`config.mk`:
```
export PLATFORM = asap7
export DESIGN_NAME = reg_file_ctrl
export DESIGN_NICKNAME = d
export VERILOG_FILES = /design/src/rtl/reg_file_ctrl.sv
export SDC_FILE = /design/constraint.sdc
export NUM_CORES = 1
export LEC_CHECK = 0
export BUFFER_PORTS_ARGS = -buffer_cell BUFx2_ASAP7_75t_R
export CAP_MARGIN = 20
export CORE_MARGIN = 1
export CORE_UTILIZATION = 50
export CORNER = TC
export DETAILED_ROUTE_END_ITERATION = 8
export PLACE_DENSITY = 0.77
export SKIP_CTS_REPAIR_TIMING = 1
export SLEW_MARGIN = 10
export SYNTH_ARGS = -nofsm -noshare
export SYNTH_HDL_FRONTEND = slang
export SYNTH_SLANG_ARGS = --single-unit
export TNS_END_PERCENT = 10
```
`constraint.sdc`:
```
# times in ps, capacitances in fF
create_clock -name clk -period 270 [get_ports clk]
set_input_delay 54 -clock clk [delete_from_list [all_inputs] [get_ports clk]]
set_output_delay 54 -clock clk [all_outputs]
set_load 5 [all_outputs]
```
`src/rtl/reg_file_ctrl.sv`:
```
// Command-side controller for the 3-entry register file: LOAD/MOVE/READ/CLEAR over valid/ready.
// Optional shadow copies of R0..R2 enabled by defining RF_SHADOW_EN.
module reg_file_ctrl #(
  parameter int unsigned WIDTH  = 8,
  parameter int unsigned RD_LAT = 1
) (
  input  logic             clk,
  input  logic             rst,
  input  logic             cmd_valid,
  output logic             cmd_ready,
  input  logic [1:0]       cmd_op,
  input  logic [1:0]       cmd_dst,
  input  logic [1:0]       cmd_src,
  input  logic [WIDTH-1:0] cmd_imm,
  output logic [2:0]       rf_sel,
  output logic [1:0]       rf_addr,
  output logic [WIDTH-1:0] rf_in,
  output logic             rf_rz,
  input  logic [WIDTH-1:0] rf_out,
  output logic [WIDTH-1:0] rd_data,
  output logic             rd_valid,
  output logic             err
);

  localparam logic [1:0] OpLoad  = 2'd0;
  localparam logic [1:0] OpMove  = 2'd1;
  localparam logic [1:0] OpRead  = 2'd2;

  localparam logic [2:0] StIdle  = 3'd0;
  localparam logic [2:0] StWait  = 3'd1;
  localparam logic [2:0] StCap   = 3'd2;
  localparam logic [2:0] StWrite = 3'd3;
  localparam logic [2:0] StResp  = 3'd4;
  localparam logic [2:0] StFault = 3'd5;

  localparam logic [1:0] CntInit = 2'(RD_LAT - 1);

  logic [2:0]       state_q, state_d;
  logic [1:0]       op_q, op_d;
  logic [1:0]       dst_q, dst_d;
  logic [1:0]       cnt_q, cnt_d;
  logic             ready_q, ready_d;
  logic [2:0]       sel_q, sel_d;
  logic [1:0]       addr_q, addr_d;
  logic [WIDTH-1:0] in_q, in_d;
  logic [WIDTH-1:0] rd_data_q, rd_data_d;
  logic             rd_valid_q, rd_valid_d;
  logic             err_q, err_d;

  logic             shadow_hit;
  logic [WIDTH-1:0] shadow_val;

  function automatic logic [2:0] onehot(input logic [1:0] idx);
    return 3'b001 << idx;
  endfunction

`ifdef RF_SHADOW_EN
  logic [WIDTH-1:0] shadow_q [3];
  logic [2:0]       shadow_vld_q;

  // Source 3 is the zero register, so it always counts as a hit.
  always_comb begin
    shadow_hit = 1'b1;
    shadow_val = '0;
    case (cmd_src)
      2'd0: begin
        shadow_hit = shadow_vld_q[0];
        shadow_val = shadow_q[0];
      end
      2'd1: begin
        shadow_hit = shadow_vld_q[1];
        shadow_val = shadow_q[1];
      end
      2'd2: begin
        shadow_hit = shadow_vld_q[2];
        shadow_val = shadow_q[2];
      end
      default: ;
    endcase
  end

  always_ff @(posedge clk or posedge rst) begin
    if (rst) begin
      shadow_vld_q <= '0;
      for (int i = 0; i < 3; i++) shadow_q[i] <= '0;
    end else if (|sel_d) begin
      shadow_q[dst_d]     <= in_d;
      shadow_vld_q[dst_d] <= 1'b1;
    end
  end
`else
  assign shadow_hit = 1'b0;
  assign shadow_val = '0;
`endif

  always_comb begin
    state_d    = state_q;
    op_d       = op_q;
    dst_d      = dst_q;
    cnt_d      = cnt_q;
    sel_d      = '0;
    addr_d     = addr_q;
    in_d       = in_q;
    rd_data_d  = rd_data_q;
    rd_valid_d = 1'b0;
    err_d      = 1'b0;
    case (state_q)
      StIdle: begin
        if (cmd_valid && ready_q) begin
          op_d  = cmd_op;
          dst_d = cmd_dst;
          if (cmd_dst == 2'd3 && cmd_op != OpRead) begin
            state_d = StFault;
            err_d   = 1'b1;
          end else if (cmd_op == OpLoad || cmd_op == 2'd3) begin
            state_d = StWrite;
            sel_d   = onehot(cmd_dst);
            in_d    = (cmd_op == OpLoad) ? cmd_imm : '0;
          end else begin
            addr_d = cmd_src;
            if (shadow_hit && cmd_op == OpMove) begin
              state_d = StWrite;
              sel_d   = onehot(cmd_dst);
              in_d    = shadow_val;
            end else if (shadow_hit) begin
              state_d    = StResp;
              rd_data_d  = shadow_val;
              rd_valid_d = 1'b1;
            end else begin
              state_d = StWait;
              cnt_d   = CntInit;
            end
          end
        end
      end
      StWait: begin
        if (cnt_q == 2'd0) state_d = StCap;
        else               cnt_d   = cnt_q - 2'd1;
      end
      StCap: begin
        if (op_q == OpMove) begin
          state_d = StWrite;
          sel_d   = onehot(dst_q);
          in_d    = rf_out;
        end else begin
          state_d    = StResp;
          rd_data_d  = rf_out;
          rd_valid_d = 1'b1;
        end
      end
      default: state_d = StIdle;
    endcase
    ready_d = (state_d == StIdle);
  end

  always_ff @(posedge clk or posedge rst) begin
    if (rst) begin
      state_q    <= StIdle;
      op_q       <= '0;
      dst_q      <= '0;
      cnt_q      <= '0;
      ready_q    <= 1'b0;
      sel_q      <= '0;
      addr_q     <= '0;
      in_q       <= '0;
      rd_data_q  <= '0;
      rd_valid_q <= 1'b0;
      err_q      <= 1'b0;
    end else begin
      state_q    <= state_d;
      op_q       <= op_d;
      dst_q      <= dst_d;
      cnt_q      <= cnt_d;
      ready_q    <= ready_d;
      sel_q      <= sel_d;
      addr_q     <= addr_d;
      in_q       <= in_d;
      rd_data_q  <= rd_data_d;
      rd_valid_q <= rd_valid_d;
      err_q      <= err_d;
    end
  end

  assign cmd_ready = ready_q;
  assign rf_sel    = sel_q;
  assign rf_addr   = addr_q;
  assign rf_in     = in_q;
  assign rf_rz     = 1'b0;
  assign rd_data   = rd_data_q;
  assign rd_valid  = rd_valid_q;
  assign err       = err_q;

endmodule

```
==> metrics.md, run 1 <==
| Metric | Value |
|---|---|
| Vias | 1769 |
| FF-to-FF setup slack | 28 ps |
| Startpoint types | register |
| CP Max Fanout | 10 |
| H-tree level count | 2 |
| Mean Syn Cell Area | 0.1396 um^2 |
| Top FF cell, synth | DFFASRHQNx1 |
| Final Hold Vio Count | 0 |
| #FFs+latches synth | 33 |
| Pre-CTS setup slack | 9.585 ps |
| Max Fclk | 4125 MHz |
| IO buf count | 48 |
| Share of flip-flops with an asynchronous set or reset | 100.0% |
| Area Overhead vs Synth | 30.36% |
| Detailed placement HPWL | 348.2 um |
| Top cells by area, synth | DFFASRHQNx1 (52%), OA21x2 (9.3%), INVx1 (6.2%) |
| RSZ-0062 raised after global routing | no |
| M4 routed WL | 46 um |
| Die Wd | 8.951 um |
| Crit path kind | reg2reg |
| Peak VDD IR | 0.004359 V |
| Post-Syn Area | 24.16 um^2 |
| Origin of the worst setup path | state_q[1] |
| Cts bufs inserted | 5 |
| CP Capture Type | register |
| WL M2 | 165 um |
| Global-route wire length before repair | 722 um |
| Clk sinks | 33 |
| TritonCTS clock tree | built |
| Clock Pin Slew Worst Setup and Hold Paths | 30 ps |
| Nets | 288 |
| CP required | 304 ps |
| Sw frac | 40.89% |
| Cell internal pwr | 0.4566 mW |
| Die H | 8.951 um |
| Number of vias per cell | 5.634 |
| Routed WL per cell | 1.404 um |
| Seq/Total Area, Yosys | 51.78% |
| Clock Tree Buf Depth | 2 |
| M3 routed WL | 198 um |
| Final wirelength | 441 um |
| Share of the synthesized area in the top cell type | 51.78% |
| Fill count | 282 |
| Flop pwr share | 36.2% |
| Start of the worst register-to-register path | state_q[1] |
| GPL Wtd Cong | 0.4976 |
| HP Start | cmd_src[0] |
| Gr usage total | 7.224% |
| Reg2reg end | rd_data[3] |
| Synthesis Warnings | 1 |
| Net Sw Power | 0.3158 mW |
| Arrival time worst endpoint | 277 ps |
| Total negative slack | 0 ps |
| Number of detailed-route iterations in the first pass | 3 |
| Initial cell density of the core | 51.78% |
| Clock skew | 4.135 ps |
| I/O pins | 50 |
| Most frequent cell after synthesis | INVx1 |
| Share of layout cells above drive strength 1 | 40.15% |
| Crit path to | rd_data[3] |
| Num rows | 25 |
| Starting DRT DRC Count | 28 |
| Final period util | 89.78% |
| Reg2reg path depth | 5 |
| Top cells by count, synth | INVx1 (34), DFFASRHQNx1 (33), OA21x2 (22), NAND2x1 (14) |
| Footprint of the multi-input gates | 9.637 um^2 |
| Largest net degree at the start of global routing | 34 |
| Fin crit period | 242.4 ps |
| Status | complete, no violations |
| Max Cap Viol | 0 |
| Worst slew pin tran | 106.2 ps |
| Lkg Pwr | 21.57 nW |
| Combinational share of power | 52.9% |
| Pwr Density | 24530 nW/um^2 |
| Post-route ant nets | 0 |
| Vias in the first global route | 1627 |
| Path type of the worst min-delay path | in2reg |
| Worst setup margin | 27.60 ps |
| Die Area | 80.12 um^2 |
| Yosys top cell by area | DFFASRHQNx1 |
| Relative slew slack | 66.82% |
| Post-synthesis cell type count | 25 |
| Clock tree root buffer cell | BUFx2 |
| Total congestion overflow | 0 |
| Seq. cell area | 12.51 um^2 |
| Clock Latency Late Sink | 51 ps |
| Clock share of power | 10.8% |
| Remaining DRCs | 0 |
| Cells after Synth | 173 |
| Core box area | 46.66 um^2 |
| Number of diodes | 0 |
| Final setup vio count | 0 |
| Max Slew Vio Count | 0 |
-- power groups by stage --
stage / sequential, mW / combinational (mW) / clock (mW)
final: 0.280 / 0.409 / 0.0835
after CTS: 0.280 / 0.403 / 0.0846
after global routing: 0.284 / 0.428 / 0.0891
after global placement: 0.284 / 0.400 / 0
after detailed placement: 0.285 / 0.402 / 0
after floorplan: 0.279 / 0.324 / 0
-- how the worst min path moves through the flow --
stage	endpoint	slack, ps	cells after the start
floorplan	dst_q[0]	62	1
finish	rf_addr[0]	21	2
global placement	cnt_q[1]	65	1
global route	rf_addr[0]	15	2
CTS	rf_addr[0]	20	2
detailed placement	cnt_q[1]	64	1
-- logic make-up (layout without fill, tap and decap cells) --
| family | Yosys count | in the layout | share of synthesized area, % |
|---|---|---|---|
| simple gates | 55 | 55 | 21.00 |
| compound gates | 43 | 43 | 18.23 |
| buf+inv | 39 | 98 | 7.966 |
| flops | 33 | 33 | 51.78 |
| other cells | 2 | 34 | 0.3621 |
| xor+xnor | 1 | 1 | 0.6639 |
-- placed cells by master (no fill, tap or decap) --
| master | n |
|---|---|
| BUFx2 | 54 |
| INVx1 | 34 |
| DFFASRHQNx1 | 33 |
| TIEHIx1 | 33 |
| OA21x2 | 22 |
| NAND2x1 | 14 |
| AO21x1 | 12 |
| AND3x1 | 12 |
| OR2x2 | 11 |
| BUFx3 | 6 |
| NOR2x1 | 5 |
| OR3x1 | 5 |
| OAI21x1 | 4 |
| AND2x2 | 3 |
| AND4x2 | 2 |
| AOI21x1 | 2 |
| AO33x2 | 2 |
| AND2x4 | 1 |
| XNOR2x2 | 1 |
| NAND3x1 | 1 |
| INVx2 | 1 |
| AO32x1 | 1 |
| NOR3x1 | 1 |
| TIELOx1 | 1 |
| INVx3 | 1 |
| BUFx8 | 1 |
| BUFx6f | 1 |
-- per-layer routing --
metal	global-route usage, %	part of all wire (%)	vias to the layer above
M1	-	-	697
M4	3.253	10	37
M6	0	0	0
M7	0	0	-
M3	12.79	45	113
M5	3.352	6.8	2
M2	16.43	37	920
-- cell type report --
| cell class | instances | area share, % |
|---|---|---|
| sequential | 33 | 39.72 |
| tap | 50 | 4.630 |
| tie | 34 | 4.722 |
| multi-input combinational | 99 | 30.60 |
| clock inverter | 1 | 0.2315 |
| inverter | 35 | 4.907 |
| clock buffer | 7 | 1.944 |
| timing repair buffer | 55 | 13.24 |
-- through the flow --
step / utilization [%] / instance area, um^2 / power [mW] / hold slack [ps] / cells
finish: 67.50 / 31.49 / 0.7724 / 21.10 / 314
global route: 67.50 / 31.49 / 0.8006 / 15.29 / 314
CTS: 67.00 / 31.26 / 0.7679 / 19.60 / 312
detailed placement: 65.53 / 30.57 / 0.6866 / 64.34 / 304
global placement: 65.53 / 30.57 / 0.6837 / 64.52 / 304
floorplan: - / 25.56 / 0.6027 / 61.64 / 205
-- sequential cells by signal (all words and copies together), names as in the netlist --
register / flops
cmd_ready: 1
cnt_q: 2
dst_q: 2
err: 1
op_q: 2
rd_data: 8
rd_valid: 1
rf_addr: 2
rf_in: 8
rf_sel: 3
state_q: 3
-- critical path: stages, from the launching register on --
cell	delay (ps)
DFFASRHQNx1	77
INVx1	28
NAND2x1	15
AO21x1	43
INVx2	33
OA21x2	29
(Power assumes the default switching activity.)
==> inputs of run 2 (changes only) <==
--- a/config.mk
+++ b/config.mk
@@ -7,6 +7,7 @@
 export LEC_CHECK = 0
 export BUFFER_PORTS_ARGS = -buffer_cell BUFx2_ASAP7_75t_R
 export CAP_MARGIN = 20
+export CORE_ASPECT_RATIO = 1.4
 export CORE_MARGIN = 1
 export CORE_UTILIZATION = 50
 export CORNER = TC
==> run 2 against run 1 <==
  * Maximum frequency is 3.0% lower
  * Setup slack worse by 7.5 ps
  * Sequential power hardly changed
  * Die area is 0.48% higher
  * Wire length is 6.1% higher
  * First-iteration DRC count is 14% higher
  * Sequential share of layout area is 0.16 points lower
  * Critical path depth is 1 higher
  * Largest power group unchanged
==> metrics.md, run 2 (synthesis gave the netlist of run 1 again) <==
| Metric | Value |
|---|---|
| Status | complete, no violations (unchanged) |
| Post-route ant nets | 0 (unchanged) |
| FF-to-FF setup slack | 20 ps (was 28 ps) |
| Pwr Density | 24290 nW/um^2 (was 24530 nW/um^2) |
| Crit path kind | reg2reg (unchanged) |
| Final Hold Vio Count | 0 (unchanged) |
| Crit path max-delay cell type | DFFASRHQNx1 (unchanged) |
| Arrival time worst endpoint | 285 ps (was 277 ps) |
| GR Util M4 | 3.308% (was 3.253%) |
| TritonCTS clock tree | built (unchanged) |
| I/O pins | 50 (unchanged) |
| Remaining DRCs | 0 (unchanged) |
| M2 Use GR | 15.08% (was 16.43%) |
| Start of the worst register-to-register path | state_q[1] (unchanged) |
| Gr usage total | 7.526% (was 7.224%) |
| Lkg Pwr | 21.29 nW (was 21.57 nW) |
| Reg2reg end | rf_in[4] (was rd_data[3]) |
| Cts bufs inserted | 5 (unchanged) |
| Path type of the worst min-delay path | in2reg (unchanged) |
| Crit-path cells | INVx1, AND4x2, OAI21x1, BUFx6f, NAND2x1, OA21x2 (was INVx1, NAND2x1, AO21x1, INVx2, OA21x2) |
| Hold path depth | 2 (unchanged) |
| Die H | 10.22 um (was 8.951 um) |
| Max Cap Viol | 0 (unchanged) |
| Clock tree root buffer cell | BUFx2 (unchanged) |
| Clock Tree Buf Depth | 2 (unchanged) |
| Clock skew | 3.458 ps (was 4.135 ps) |
| Area Overhead vs Synth | 30.90% (was 30.36%) |
| Num rows | 30 (was 25) |
| Non-filler instance count after layout | 322 (was 314) |
| Vias | 1781 (was 1769) |
| Share of layout cells above drive strength 1 | 39.69% (was 40.15%) |
| Number of detailed-route iterations in the first pass | 2 (was 3) |
| Power Total | 0.7681 mW (was 0.7724 mW) |
| Max Fclk | 4002 MHz (was 4125 MHz) |
| Clk sinks | 33 (unchanged) |
| Die Wd | 7.874 um (was 8.951 um) |
| Initial cell density of the core | 51.14% (was 51.78%) |
| Number of diodes | 0 (unchanged) |
| Placed insts | 314 (was 304) |
| Clock Latency Late Sink | 50 ps (was 51 ps) |
| CP delay by family, top | flip-flops (unchanged) |
| CP Capture Type | register (unchanged) |
| GPL Wtd Cong | 0.5125 (was 0.4976) |
| Starting DRT DRC Count | 32 (was 28) |
| GRT busiest layer | M2 (unchanged) |
| Most frequent cells in the layout | BUFx2 (54), INVx1 (34), DFFASRHQNx1 (33), TIEHIx1 (33), OA21x2 (22) (unchanged) |
| Max Slew Vio Count | 0 (unchanged) |
| Critical path buffers and inverters | 2 (unchanged) |
| Vias in the first global route | 1647 (was 1627) |
| H-tree level count | 2 (unchanged) |
| Startpoint types | register (unchanged) |
| Core box area | 47.24 um^2 (was 46.66 um^2) |
| Reg2reg path depth | 6 (was 5) |
| Largest net degree at the start of global routing | 34 (unchanged) |
| Most common cell after layout, fill and taps aside | BUFx2 (unchanged) |
| Clock Pin Slew Worst Setup and Hold Paths | 28 ps (was 30 ps) |
| HP Start | cmd_src[1] (was cmd_src[0]) |
| Detailed placement HPWL | 362.7 um (was 348.2 um) |
| Peak VDD IR | 0.01137 V (was 0.004359 V) |
| Relative slew slack | 61.57% (was 66.82%) |
| Global Route M3 Usage | 15.06% (was 12.79%) |
| Nets | 287 (was 288) |
| Routed WL per cell | 1.453 um (was 1.404 um) |
| Final wirelength | 468 um (was 441 um) |
| Fin crit period | 249.9 ps (was 242.4 ps) |
| Total congestion overflow | 0 (unchanged) |
| Die Area | 80.50 um^2 (was 80.12 um^2) |
| Final setup vio count | 0 (unchanged) |
| IO buf count | 48 (unchanged) |
| RSZ-0062 raised after global routing | no (unchanged) |
| Worst slew pin tran | 123.0 ps (was 106.2 ps) |
| CP required | 305 ps (was 304 ps) |
| Hold-critical path endpoint | rf_addr[1] (was rf_addr[0]) |
| Final period util | 92.55% (was 89.78%) |
| Worst hold slack | 21.91 ps (was 21.10 ps) |
| CP Max Fanout | 16 (was 10) |
| Global-route wire length before repair | 738 um (was 722 um) |
| Critical path's largest stage delay | 76 ps (was 77 ps) |
| Number of vias per cell | 5.531 (was 5.634) |
==> run 2: worst max path at each step <==
stage | cells past startpoint | endpoint | startpoint | slack, ps
final | 6 | rf_in[4] | state_q[1] | 20
after global routing | 6 | rf_in[4] | state_q[1] | 12
after CTS | 5 | rf_in[4] | state_q[1] | -4
after detailed placement | 5 | rf_in[4] | state_q[1] | -0.6
after global placement | 5 | rf_in[2] | state_q[1] | 4
after floorplan | 6 | rf_in[5] | cmd_ready | 13
==> run 2: worst reg2reg max path, delay by kind of cell, from the launching register on <==
family | cells | stage delay [ps]
flip-flops | 1 | 76
buffers and inverters | 2 | 54
AO/OA/AOI/OAI | 2 | 38
AND/OR/NAND/NOR | 2 | 66
==> run 2: power breakdown <==
part | switching, mW | leakage (nW) | internal [mW]
sequential | 0.0455 | 5.82 | 0.234
combinational | 0.223 | 14.8 | 0.185
clock | 0.0456 | 0.648 | 0.0348
==> run 2: area by class of cell <==
type	instances	area, um^2
Timing Repair Buffer	54	4.082
Tie cell	34	1.487
Fill cell	254	15.62
Clock buffer	7	0.6124
Tap cell	60	1.750
Multi-Input combinational cell	99	9.637
Inverter	35	1.545
Sequential cell	33	12.51
==> run 2: layer usage <==
layer | vias up | wire length, um
M1 | 694 | -
M2 | 946 | 151
M3 | 112 | 236
M4 | 29 | 55
M5 | 0 | 25
M6 | 0 | 0
M7 | - | 0
==> run 2: stage by stage <==
stage	setup slack [ps]	util [%]	cell area, um^2	setup TNS (ps)
after global placement	4.354	65.34	30.87	0
after detailed placement	-0.6030	65.34	30.87	-0.6030
after floorplan	12.59	-	25.56	0
after CTS	-4.432	66.64	31.48	-23.92
final	20.11	66.94	31.62	0
after global routing	11.69	66.94	31.62	0
==> inputs of run 3 (changes only) <==
--- a/config.mk
+++ b/config.mk
@@ -11,8 +11,10 @@
 export CORE_MARGIN = 1
 export CORE_UTILIZATION = 50
 export CORNER = TC
+export CTS_BUF_LIST = BUFx8_ASAP7_75t_R
 export DETAILED_ROUTE_END_ITERATION = 8
 export PLACE_DENSITY = 0.77
+export RECOVER_POWER = 25
 export SKIP_CTS_REPAIR_TIMING = 1
 export SLEW_MARGIN = 10
 export SYNTH_ARGS = -nofsm -noshare
==> run 3 against run 2 <==
  * Via count shrank 0.17%
  * Hold slack improved by 9.1 ps
  * Non-clock buffer count stayed put
  * Critical path type unchanged
  * Critical endpoint unchanged
  * Largest cell class unchanged
==> metrics.md, run 3 (synthesis gave the netlist of run 1 again) <==
| Metric | Value |
|---|---|
| Final period util | 91.88% (was 92.55%) |
| Post-Route Utilization | 67.93% (was 66.94%) |
| Reg2reg path depth | 6 (unchanged) |
| HP Start | cmd_src[1] (unchanged) |
| Arrival time worst endpoint | 278 ps (was 285 ps) |
| Startpoint types | register (unchanged) |
| Fill count | 247 (was 254) |
| Initial cell density of the core | 51.14% (unchanged) |
| H-tree level count | 2 (unchanged) |
| Clock Pin Slew Worst Setup and Hold Paths | 13 ps (was 28 ps) |
| M4 routed WL | 60 um (was 55 um) |
| Clock Tree Buf Depth | 2 (unchanged) |
| Die Area | 80.50 um^2 (unchanged) |
| Clock skew | 1.851 ps (was 3.458 ps) |
| Global-route wire length before repair | 740 um (was 738 um) |
| Number of vias per cell | 5.522 (was 5.531) |
| Nets | 287 (unchanged) |
| WL M2 | 148 um (was 151 um) |
| Peak VDD IR | 0.01055 V (was 0.01137 V) |
| Detailed placement HPWL | 362.7 um (unchanged) |
| Fin crit period | 248.1 ps (was 249.9 ps) |
| Reg2reg end | rf_in[4] (unchanged) |
| Post-route ant nets | 0 (unchanged) |
| Most common cell after layout, fill and taps aside | BUFx2 (unchanged) |
| GPL Wtd Cong | 0.5125 (unchanged) |
| Footprint of the multi-input gates | 9.637 um^2 (unchanged) |
| Number of diodes | 0 (unchanged) |
| Routed WL per cell | 1.450 um (was 1.453 um) |
| Most frequent cells in the layout | BUFx2 (49), INVx1 (35), DFFASRHQNx1 (33), TIEHIx1 (33), OA21x2 (22) (was BUFx2 (54), INVx1 (34), DFFASRHQNx1 (33), TIEHIx1 (33), OA21x2 (22)) |
| Seq. cell area | 12.51 um^2 (unchanged) |
| Die Wd | 7.874 um (unchanged) |
| Cts bufs inserted | 5 (unchanged) |
| Remaining DRCs | 0 (unchanged) |
| Path type of the worst min-delay path | in2reg (unchanged) |
| Max Fclk | 4031 MHz (was 4002 MHz) |
| Clk sinks | 33 (unchanged) |
| Gr usage total | 7.583% (was 7.526%) |
| Crit path kind | reg2reg (unchanged) |
| Status | complete, no violations (unchanged) |
| Final setup vio count | 0 (unchanged) |
| Post-route design area | 32.09 um^2 (was 31.62 um^2) |
| Area Overhead vs Synth | 32.83% (was 30.90%) |
| Share of layout cells above drive strength 1 | 39.31% (was 39.69%) |
| Final Hold Vio Count | 0 (unchanged) |
| Clock Latency Late Sink | 46 ps (was 50 ps) |
| Cell Area, Placed | 30.87 um^2 (unchanged) |
| TritonCTS clock tree | built (unchanged) |
| CP Max Fanout | 16 (unchanged) |
| Clock tree root buffer cell | BUFx8 (was BUFx2) |
| RSZ-0062 raised after global routing | no (unchanged) |
| I/O pins | 50 (unchanged) |
| Vias in the first global route | 1624 (was 1647) |
| Hold-critical path endpoint | rf_addr[1] (unchanged) |
| CP required | 299 ps (was 305 ps) |
| Max Cap Viol | 0 (unchanged) |
| CP Capture Type | register (unchanged) |
| Starting DRT DRC Count | 45 (was 32) |
| Max Slew Vio Count | 0 (unchanged) |
| FF-to-FF setup slack | 22 ps (was 20 ps) |
| Largest net degree at the start of global routing | 34 (unchanged) |
| M3 routed WL | 232 um (was 236 um) |
| Pwr Density | 25330 nW/um^2 (was 24290 nW/um^2) |
| Lkg Pwr | 22.07 nW (was 21.29 nW) |
| Start of the worst register-to-register path | state_q[1] (unchanged) |
| Number of detailed-route iterations in the first pass | 2 (unchanged) |
| Total congestion overflow | 0 (unchanged) |
| Relative slew slack | 54.07% (was 61.57%) |
| Vias | 1778 (was 1781) |
| Core box area | 47.24 um^2 (unchanged) |
| Hold path depth | 2 (unchanged) |
| Worst slew pin tran | 147.0 ps (was 123.0 ps) |
| IO buf count | 48 (unchanged) |
| Num rows | 30 (unchanged) |
| Die H | 10.22 um (unchanged) |
| Final wirelength | 467 um (was 468 um) |
-- run 3: changes by cell type in the layout (fill, tap and decap cells not counted) --
cell   change
BUFx2      -5
BUFx8      +5
BUFx3      -1
INVx1      +1
-- run 3: worst max-delay path by stage --
stage | from | to | slack, ps | cells past startpoint
3_3_place_gp | state_q[1] | rf_in[2] | 4 | 5
4_1_cts | state_q[1] | rf_in[4] | -0.9 | 5
6_report | state_q[1] | rf_in[4] | 22 | 6
3_5_place_dp | state_q[1] | rf_in[4] | -0.6 | 5
5_1_grt | state_q[1] | rf_in[4] | 14 | 6
2_1_floorplan | cmd_ready | rf_in[5] | 13 | 6
-- run 3: power breakdown --
part	internal, mW	switching, mW	leakage [nW]
Sequential	0.236	0.0455	5.82
Clock	0.0758	0.0472	1.46
Combinational	0.185	0.223	14.8
Total	0.497	0.316	22.1
-- run 3: cell type report --
type                            instances  share of cell area, %
Multi-Input combinational cell         99                  30.03
Timing Repair Buffer                   54                  12.68
Inverter                               35                  4.816
Sequential cell                        33                  38.98
Tie cell                               34                  4.634
Clock buffer                            6                  3.271
Tap cell                               60                  5.452
Clock inverter                          1                 0.1363
-- run 3: critical path, cell delays in order (launching register included) --
cell and delay, ps:
DFFASRHQNx1 72, INVx1 28, AND4x2 49, OAI21x1 15
BUFx6f 26, NAND2x1 14, OA21x2 23
-- run 3: stage by stage --
step | setup TNS [ps] | setup slack [ps] | hold WS (ps) | total power [mW] | cells
after CTS | -0.8533 | -0.8533 | 30.71 | 0.8121 | 321
after global routing | 0 | 14.16 | 29.60 | 0.8414 | 322
after global placement | 0 | 4.354 | 64.41 | 0.6855 | 314
final | 0 | 21.93 | 31.06 | 0.8127 | 322
after floorplan | 0 | 12.59 | 61.64 | 0.6027 | 205
after detailed placement | -0.6030 | -0.6030 | 64.97 | 0.6886 | 314
-- run 3: routing by layer --
| metal | up-vias | part of all wire, % | GRT usage (%) |
|---|---|---|---|
| M1 | 694 | - | - |
| M2 | 936 | 32 | 15.40 |
| M3 | 119 | 50 | 14.94 |
| M4 | 29 | 13 | 3.469 |
| M5 | 0 | 5.4 | 3.626 |
| M6 | 0 | 0 | 0 |
| M7 | - | 0 | 0 |
